`config.mk`:
```
export PLATFORM = ihp-sg13g2
export DESIGN_NAME = prog_truth_table
export DESIGN_NICKNAME = d
export VERILOG_FILES = /design/src/rtl/prog_truth_table.sv
export SDC_FILE = /design/constraint.sdc
export NUM_CORES = 1
export LEC_CHECK = 0
export BUFFER_PORTS_ARGS = -buffer_cell sg13g2_buf_4
export CORE_AREA = 18 18 81 84
export CTS_BUF_LIST = sg13g2_buf_8
export DETAILED_ROUTE_END_ITERATION = 8
export DIE_AREA = 0 0 99 102
export GPL_TIMING_DRIVEN = 0
export PLACE_DENSITY = 0.44
export SLEW_MARGIN = 20
export SYNTH_ARGS = -nofsm -noshare
export SYNTH_HDL_FRONTEND = slang
export SYNTH_SLANG_ARGS = --single-unit
```
`constraint.sdc`:
```
create_clock -name clk -period 2.1 [get_ports clk]
set_input_delay 0.21 -clock clk [delete_from_list [all_inputs] [get_ports clk]]
set_output_delay 0.21 -clock clk [all_outputs]
set_load 0.005 [all_outputs]
```
`src/rtl/prog_truth_table.sv`:
```
// prog_truth_table: programmable truth-table evaluator with a one-entry,
// valid/ready flow-controlled output register.
//
// A 2^IN_W x OUT_W lookup table is loaded from INIT at reset and can be
// rewritten at run time through the cfg_* port. Each accepted input word is
// either looked up in the table (mode=0) or reduced to an arithmetic majority
// vote (mode=1). The result appears one cycle after accept and is held until
// the sink takes it.
//
// Optional feature macro: PROG_TT_COUNT_EN
//   When defined, a 16-bit saturating accepted-word counter is exposed on
//   txn_cnt. When undefined, neither the port nor the counter exists.

module prog_truth_table #(
  parameter int                          IN_W  = 3,
  parameter int                          OUT_W = 1,
  parameter logic [OUT_W*(2**IN_W)-1:0]  INIT  = 8'hE8
) (
  input  logic             clk,
  input  logic             resetn,
  input  logic             cfg_we,
  input  logic [IN_W-1:0]  cfg_addr,
  input  logic [OUT_W-1:0] cfg_data,
  input  logic             mode,
  input  logic             in_valid,
  input  logic [IN_W-1:0]  in_data,
  output logic             in_ready,
  output logic             out_valid,
  output logic [OUT_W-1:0] out_data,
  input  logic             out_ready
`ifdef PROG_TT_COUNT_EN
  ,
  output logic [15:0]      txn_cnt
`endif
);

  localparam int DEPTH = 2**IN_W;

  typedef enum logic {
    S_EMPTY = 1'b0,
    S_FULL  = 1'b1
  } state_t;

  // Number of set bits in an input vector.
  function automatic int f_popcount(input logic [IN_W-1:0] v);
    int n;
    n = 0;
    for (int i = 0; i < IN_W; i++) begin
      if (v[i]) n++;
    end
    return n;
  endfunction

  // Strict majority vote replicated across the output word; a tie on an
  // even-width input votes 0 because of the integer halving.
  function automatic logic [OUT_W-1:0] f_majority(input logic [IN_W-1:0] v);
    return (f_popcount(v) > (IN_W / 2)) ? {OUT_W{1'b1}} : {OUT_W{1'b0}};
  endfunction

`ifdef PROG_TT_COUNT_EN
  // Saturating increment: the counter sticks at all-ones.
  function automatic logic [15:0] f_sat_inc(input logic [15:0] c);
    return (c == 16'hFFFF) ? c : c + 16'd1;
  endfunction
`endif

  logic [OUT_W-1:0] r_table [DEPTH];
  state_t           r_state;
  state_t           w_state_nxt;
  logic             w_in_ready;
  logic             w_accept_p0;
  logic [OUT_W-1:0] w_result_p0;
  logic [OUT_W-1:0] r_data_p1;
  logic             w_vld_p1;

  // ---- stage p0: input accept and result selection ----

  // Table read uses the registered contents, so a same-cycle write to the
  // same address is not yet visible to this lookup.
  always_comb begin
    w_result_p0 = r_table[in_data];
    if (mode) begin
      w_result_p0 = f_majority(in_data);
    end
  end

  assign w_accept_p0 = in_valid && w_in_ready;

  // Table storage: INIT image on reset, single write port otherwise.
  always_ff @(posedge clk or negedge resetn) begin
    if (!resetn) begin
      for (int k = 0; k < DEPTH; k++) begin
        r_table[k] <= INIT[k*OUT_W +: OUT_W];
      end
    end else if (cfg_we) begin
      r_table[cfg_addr] <= cfg_data;
    end
  end

  // Output occupancy state register.
  always_ff @(posedge clk or negedge resetn) begin
    if (!resetn) begin
      r_state <= S_EMPTY;
    end else begin
      r_state <= w_state_nxt;
    end
  end

  // Next-state and ready: an empty slot always accepts; a full slot accepts
  // only when its current word is leaving this cycle.
  always_comb begin
    w_state_nxt = r_state;
    w_in_ready  = 1'b0;
    case (r_state)
      S_EMPTY: begin
        w_in_ready = 1'b1;
        if (in_valid) w_state_nxt = S_FULL;
      end
      S_FULL: begin
        w_in_ready = out_ready;
        if (out_ready && !in_valid) w_state_nxt = S_EMPTY;
      end
      default: begin
        w_state_nxt = S_EMPTY;
      end
    endcase
  end

  // ---- stage p1: held output word ----

  // Result register loads only on accept, so it stays frozen under
  // backpressure regardless of later mode or table changes.
  always_ff @(posedge clk or negedge resetn) begin
    if (!resetn) begin
      r_data_p1 <= '0;
    end else if (w_accept_p0) begin
      r_data_p1 <= w_result_p0;
    end
  end

  assign w_vld_p1  = (r_state == S_FULL);
  assign in_ready  = w_in_ready;
  assign out_valid = w_vld_p1;
  assign out_data  = r_data_p1;

`ifdef PROG_TT_COUNT_EN
  logic [15:0] r_txn_cnt;

  // Accepted-word counter, saturating at all-ones.
  always_ff @(posedge clk or negedge resetn) begin
    if (!resetn) begin
      r_txn_cnt <= 16'd0;
    end else if (w_accept_p0) begin
      r_txn_cnt <= f_sat_inc(r_txn_cnt);
    end
  end

  assign txn_cnt = r_txn_cnt;
`endif

endmodule
```
# Word level (Yosys, flattened, before mapping)
# Cells that the tools add are included.
# op_classes
n_addsub,2
n_lt_le_gt_ge,4
mux,18
bitwise,3
n_reduce_logical,4
# op_table
op,n
$mux 32,5
$add 32x2->32 const B,2
$gt 32x2->1 const B,1
$bwmux 8,1
$ge 4x4->1 const B,2
$mux 1,8
$not 3->4,2
$lt 4x1->1 const B,1
$pmux 1 s2,2
$bmux 1 s3,1
$demux 1 s3,1
$logic_and 1x1->1,3
$logic_not 1->1,1
$not 1->1,1
# word_totals
register_bits,10
inputBits,13
output_inout_bits,3
wordCells,41

# Logic depth before layout (Yosys ltp)
# Gate-level depths: netlist (run 1).
# logic_depth
word_depth,11
depth_mapped,5
depth_no_buf,4

# Worst setup path before layout (run 1)
# Ideal clock, no wire load.
# synth_timing
kind,input port to flip-flop
from,input port in_data[2]
to,"register r_data_p1, in the netlist out_data"
setup_ps,127
t_arrival_ps,671
required_time_ps,1973
setup_slack_ps,1302
stages,4
path_buffers,1
cell_sequence,buf_8 -> mux2_1 -> mux4_1 -> o21ai_1
# synth_via
elab_chain_len,5
elab_cells_between_ends,9
cone_classes,1 x order compare; 7 x mux; 1 x bitwise
# synth_lines
element,line,text
start: declaration,26,"input logic [IN_W-1:0] in_data,"
$mux 32 or $not 3->4 (tied branches),"49, 81",
$mux 32 or $bmux 1 s3 (tied branches),"82, 81",
$gt 32x2->1 or $mux 1 (tied branches),"57, 81",
"$mux 1, on equally long branches","57, 81",
$mux 1 (*),82,if (mode) begin
end signal: assignment,137,r_data_p1 <= w_result_p0;
end: declaration,73,logic [OUT_W-1:0] r_data_p1;
# Mark *: on every way between the ends. The rest lies on a longest branch, timed or not. The select of a mux whose other input is x is not followed.
# A chain may end at the register's enable or synchronous reset.

# Worst setup path in the final report (run 1)
# layout_timing
from,"register r_state, in the netlist out_valid"
to,output port in_ready
# layout_via
elab_chain_len,2
# layout_lines
element,line,text
start: declaration,68,state_t r_state;
start signal: assignment,105,r_state <= w_state_nxt;
$not 1->1,n/a,
$pmux 1 s2 (*),114,case (r_state)
end: declaration,27,"output logic in_ready,"
# Mark *: on every way between the ends. The rest lies on a longest branch, timed or not.

==> impl_metrics.env, run 1 <==
export IMPL_outcome="complete, no violations"
export IMPL_synth_largest_area_cell="dfrbpq_1"
export IMPL_grt_pass1_wl_mm=2.65
export IMPL_drc=0
export IMPL_n_fill_cell=274
export IMPL_synth_cell_area_um2=960
export IMPL_drtIter0Drc=13
export IMPL_rsz0062_at_grt="no"
export IMPL_viasPerCell=5.91
export IMPL_n_tap_cell=0
export IMPL_synthDistinctLibCells=15
export IMPL_cp_cell_sequence="nand2b_1 > buf_4"
export IMPL_dr_pass1_iters=4
export IMPL_gp_congestion=0.496
export IMPL_synth_top_area_frac=0.510
export IMPL_ys_ff_latch=10
export IMPL_synth_seq_area_share=0.510
export IMPL_fin_area_mm2=0.00124
export IMPL_cts_buffer_depth=2
export IMPL_cts_buffers_inserted=3
export IMPL_post_drt_wl_per_cell_um=22.5
export IMPL_drv_slew=0
export IMPL_fin_cells=74
export IMPL_netlist_top_cells_area="dfrbpq_1 51%, o21ai_1 10%, nand2_1 8.3%"
export IMPL_utilization=0.310
export IMPL_hold_viol=0
export IMPL_root_buffer="buf_8"
export IMPL_fin_crit_ns=0.724
export IMPL_holdWs_ns=0.258
export IMPL_cts_tree="done"
export IMPL_drt_total_wl_mm=1.67
export IMPL_gr_total_overflow=0
export IMPL_vias=437
export IMPL_worst_ep_arrival_time_ns=0.51
export IMPL_p_leak_nw=179
export IMPL_clock_latency_ns=0.12
export IMPL_start_util=0.239
export IMPL_grt_max_degree=9
export IMPL_total_power_mw=0.527
export IMPL_antenna_found_initial=0
export IMPL_grt_pass1_vias=444
export IMPL_cts_setup_buffers=0
export IMPL_worst_slew_pin_slew_ns=0.234
export IMPL_diodes=0
export IMPL_drive_gt1_frac=0.243
export IMPL_clk_pin_slew_ns=0.02
export IMPL_place_inst=71
export IMPL_dpl_cell_area_mm2=0.00117
export IMPL_die_area_mm2=0.0101
export IMPL_multi_input_area_um2=425
export IMPL_critPathCaptureType="primary output"
export IMPL_core_area_mm2=0.00401
export IMPL_area_delta_synth_final_pct=29.3
export IMPL_critPathRequiredTime_ns=1.89
export IMPL_cpMaxStageDelayCell="dfrbpq_1"
export IMPL_clock_fmax_mhz=1380
export IMPL_setup_viol=0
export IMPL_grt_use_total=0.0256
export IMPL_yosys_warnings=1
export IMPL_netlist_instances=56
export IMPL_tns_ns=0
export IMPL_cp_slowest_stage_delay_ns=0.18
export IMPL_fin_ws_ns=1.38
export IMPL_rows=17
export IMPL_pre_cts_ws_ns=1.27
export IMPL_cts_hold_buf=0
export IMPL_regArea_um2=490
export IMPL_syn_nets=69
export IMPL_cts_sinks=10
export IMPL_p_per_area_mw_per_mm2=425
export IMPL_portBuffers=14
export IMPL_pin_count=16
export IMPL_syn_area_per_cell_um2=17.1
export IMPL_hold_class="primary input to flop"
export IMPL_ant_nets=0
export IMPL_slew_headroom=0.907
export IMPL_die_x_um=99
export IMPL_peakVddDrop_mv=0.898
export IMPL_die_y_um=102
export IMPL_drv_fanout=0
export IMPL_cp_start_kind="flop"
export IMPL_finClkSkew_ns=0.0000698
export IMPL_post_cts_resized=0
export IMPL_path_class="flop to primary output"
export IMPL_cts_htree_levels=1
export IMPL_critPathMaxFanout=4
export IMPL_maxCapViolations=0
export IMPL_period_share=0.345
export IMPL_place_hpwl_mm=1.39
export IMPL_num_nets_final=89
## cells in the mapped netlist
| cell | number |
|---|---|
| nand4_1 | 3 |
| a22oi_1 | 1 |
| o21ai_1 | 11 |
| dfrbpq_1 | 10 |
| nor2b_1 | 1 |
| inv_1 | 4 |
| or2_1 | 1 |
| nand2_1 | 11 |
| buf_8 | 1 |
| mux4_1 | 1 |
| nand3_1 | 4 |
| nand2b_1 | 3 |
| mux2_1 | 3 |
| and4_1 | 1 |
| and3_1 | 1 |
## power breakdown
part           switching, mW  internal [mW]
logic                 0.0268         0.0394
clock network         0.0463          0.105
registers             0.0104          0.299
## state kept, by name, summed over array words and instances (netlist names)
signal / count
out_valid: 1
r_table: 8
out_data: 1
## routing by layer
layer	vias to the layer above	wire (um)	global-route usage
Metal1	243	-	-
Metal2	190	804	0.0578
Metal3	4	852	0.0453
Metal4	0	11	0
Metal5	-	0	0
## cells in the final DEF, fill, tap and decap left out
master     n
buf_4     14
nand2_1   11
o21ai_1   11
dfrbpq_1  10
inv_1      4
nand3_1    4
buf_8      4
nand2b_1   3
nand4_1    3
mux2_1     3
nor2b_1    1
or2_1      1
mux4_1     1
and3_1     1
a22oi_1    1
and4_1     1
buf_1      1
## worst max-delay path: cells and delay by family, from the launching register on
family	cells	cell delay [ns]
buffers and inverters	1	0.10
flip-flops	1	0.18
AND/OR/NAND/NOR	1	0.11
## path summary, 6_finish.rpt
kind / slack (ns) / start / cells after the start / to
min in group asynchronous: 0.27 / resetn / 1 / r_table[6]
worst max-delay path: 1.38 / out_valid / 2 / in_ready
worst max register to register: 1.38 / r_table[5] / 4 / out_data
max in group asynchronous: 1.54 / resetn / 2 / out_valid
worst min-delay path: 0.26 / in_valid / 2 / out_valid
worst min register to register: 0.28 / r_table[1] / 2 / r_table[1]
## cells by family (layout without fill, tap and decap cells)
| kind of cell | Yosys count | in the layout | synth area share |
|---|---|---|---|
| buffers and inverters | 5 | 23 | 0.0473 |
| AND/OR/NAND/NOR | 25 | 25 | 0.231 |
| AO/OA/AOI/OAI | 12 | 12 | 0.115 |
| flip-flops | 10 | 10 | 0.510 |
| multiplexers | 4 | 4 | 0.0964 |
## final cells by class
cell class,count,share of cell area
Sequential cell,10,0.395
Multi-Input combinational cell,41,0.342
Clock buffer,3,0.0570
Inverter,4,0.0175
Buffer,1,0.0190
Timing Repair Buffer,15,0.170
Power figures use the tool's default switching activity.
==> inputs of run 2 (changes only) <==
Settings changed: ABC_AREA set to 1, PLACE_DENSITY 0.44 to 0.45.
Clock period 2.1 ns to 0.8 ns, I/O delays scaled along.
==> run 2 against run 1 <==
Net effect: clock skew is essentially flat; synthesized area grew 2.5%; wire length grew 3.3%; largest power group unchanged; highest routed layer unchanged.
==> impl_metrics.env, run 2 <==
export IMPL_grt_pass1_vias=512
export IMPL_post_drt_wl_per_cell_um=19.6
export IMPL_area_delta_synth_final_pct=30.1
export IMPL_utilization=0.319
export IMPL_syn_nets=82
export IMPL_dpl_cell_area_mm2=0.00121
export IMPL_ys_ff_latch=10
export IMPL_rsz0062_at_grt="no"
export IMPL_critPathCaptureType="flop"
export IMPL_start_util=0.245
export IMPL_grt_use_total=0.0280
export IMPL_peakVddDrop_mv=8.26
export IMPL_drc=0
export IMPL_synthDistinctLibCells=15
export IMPL_cts_htree_levels=1
export IMPL_place_hpwl_mm=1.52
export IMPL_setup_viol=0
export IMPL_tns_ns=0
export IMPL_critPathRequiredTime_ns=0.79
export IMPL_slew_headroom=0.917
export IMPL_place_inst=85
export IMPL_final_cell_mix="15 x buf_4, 12 x nand2_1, 10 x dfrbpq_1"
export IMPL_outcome="complete, no violations"
export IMPL_diodes=0
export IMPL_ant_nets=0
export IMPL_worst_ep_arrival_time_ns=0.67
export IMPL_yosys_warnings=1
export IMPL_period_share=0.845
export IMPL_portBuffers=15
export IMPL_rows=17
export IMPL_num_nets_final=103
export IMPL_pre_cts_ws_ns=0.110
export IMPL_finClkSkew_ns=0.000417
export IMPL_netlist_instances=69
export IMPL_hold_viol=0
export IMPL_cp_start_kind="flop"
export IMPL_grt_max_degree=9
export IMPL_synthTopCellsByCount="12 x nand2_1, 10 x dfrbpq_1, 8 x nand3_1, 8 x o21ai_1"
export IMPL_clk_pin_slew_ns=0.02
export IMPL_total_power_mw=1.36
export IMPL_r2r_start="r_table[4]"
export IMPL_critPathMaxFanout=2
export IMPL_largest_reg_flops=8
export IMPL_holdWs_ns=0.111
export IMPL_synth_top_area_frac=0.498
export IMPL_startpoint="r_table[4]"
export IMPL_core_area_mm2=0.00401
export IMPL_drv_fanout=0
export IMPL_post_cts_resized=0
export IMPL_hold_class="primary input to flop"
export IMPL_gp_congestion=0.475
export IMPL_cts_tree="done"
export IMPL_ff2ff_path_depth=7
export IMPL_root_buffer="buf_8"
export IMPL_drtIter0Drc=22
export IMPL_ff2ff_setup_slack_ns=0.12
export IMPL_clock_latency_ns=0.12
export IMPL_final_common_cell="buf_4"
export IMPL_clock_fmax_mhz=1480
export IMPL_gr_total_overflow=0
export IMPL_synth_seq_area_share=0.498
export IMPL_n_fill_cell=277
export IMPL_regMostFlops="r_table"
export IMPL_maxCapViolations=0
export IMPL_synth_main_ff_cell="dfrbpq_1"
export IMPL_drv_slew=0
export IMPL_path_class="flop to flop"
export IMPL_antenna_found_initial=0
export IMPL_grt_pass1_wl_mm=2.95
export IMPL_cts_sinks=10
export IMPL_drt_total_wl_mm=1.72
export IMPL_pin_count=16
export IMPL_netlist_top_cells_area="dfrbpq_1 50%, nand2_1 8.9%, nand3_1 7.4%"
export IMPL_fin_cells=88
export IMPL_cts_hold_buf=0
export IMPL_drive_gt1_frac=0.250
export IMPL_cts_buffer_depth=2
export IMPL_fin_area_mm2=0.00128
export IMPL_cts_buffers_inserted=3
export IMPL_viasPerCell=5.41
export IMPL_die_area_mm2=0.0101
export IMPL_p_leak_nw=177
export IMPL_fin_crit_ns=0.676
export IMPL_p_per_area_mw_per_mm2=1070
export IMPL_die_y_um=102
export IMPL_synth_cell_area_um2=983
export IMPL_synth_largest_area_cell="dfrbpq_1"
export IMPL_endpoint="out_data"
export IMPL_cts_setup_buffers=0
export IMPL_n_tap_cell=0
export IMPL_syn_area_per_cell_um2=14.3
export IMPL_rr_endpoint="out_data"
export IMPL_die_x_um=99
export IMPL_fin_ws_ns=0.124
export IMPL_dr_pass1_iters=4
export IMPL_synth_most_common_cell="nand2_1"
export IMPL_worst_slew_pin_slew_ns=0.207
export IMPL_vias=476
==> run 2: layer usage <==
layer   share of wire  global-route usage  vias up  wire length (um)
Metal1              -                   -      281                 -
Metal2           0.57              0.0771      189               983
Metal3           0.42              0.0386        6               718
Metal4          0.012                   0        0                21
Metal5              0                   0        -                 0
==> run 2: area by class of cell <==
| type | count | area [um^2] | share of cell area |
|---|---|---|---|
| clock buffer | 3 | 70.8 | 0.0553 |
| inverter | 9 | 56.2 | 0.0440 |
| multi-input combinational | 50 | 437 | 0.342 |
| sequential | 10 | 490 | 0.383 |
| timing repair buffer | 16 | 225 | 0.176 |
==> run 2: power by group <==
part	switching (mW)	internal [mW]	total, mW
registers	0.0265	0.782	0.809
logic	0.0771	0.0946	0.172
clock network	0.108	0.275	0.384
==> run 2: logic make-up after synthesis <==
logic type	after synthesis	synth area share
compound gates	15	0.138
buf+inv	9	0.0572
flops	10	0.498
simple gates	35	0.306
==> run 2: worst min path at each step <==
| stage | startpoint | endpoint | slack, ns | cells after the start |
|---|---|---|---|---|
| after floorplan | cfg_data | r_table[2] | 0.15 | 1 |
| after global placement | cfg_data | r_table[2] | 0.24 | 2 |
| after detailed placement | cfg_data | r_table[2] | 0.24 | 2 |
| after CTS | cfg_data | r_table[2] | 0.11 | 2 |
| after global routing | cfg_data | r_table[2] | 0.12 | 2 |
| final | cfg_data | r_table[2] | 0.11 | 2 |
==> run 2: worst max-delay path, stage by stage, from the launching register on <==
cell and delay [ns]:
dfrbpq_1 0.16, inv_1 0.04, nand3_1 0.07, nand2_1 0.04
nor2b_1 0.03, nand2_1 0.03, nand3_1 0.08, a21oi_1 0.08
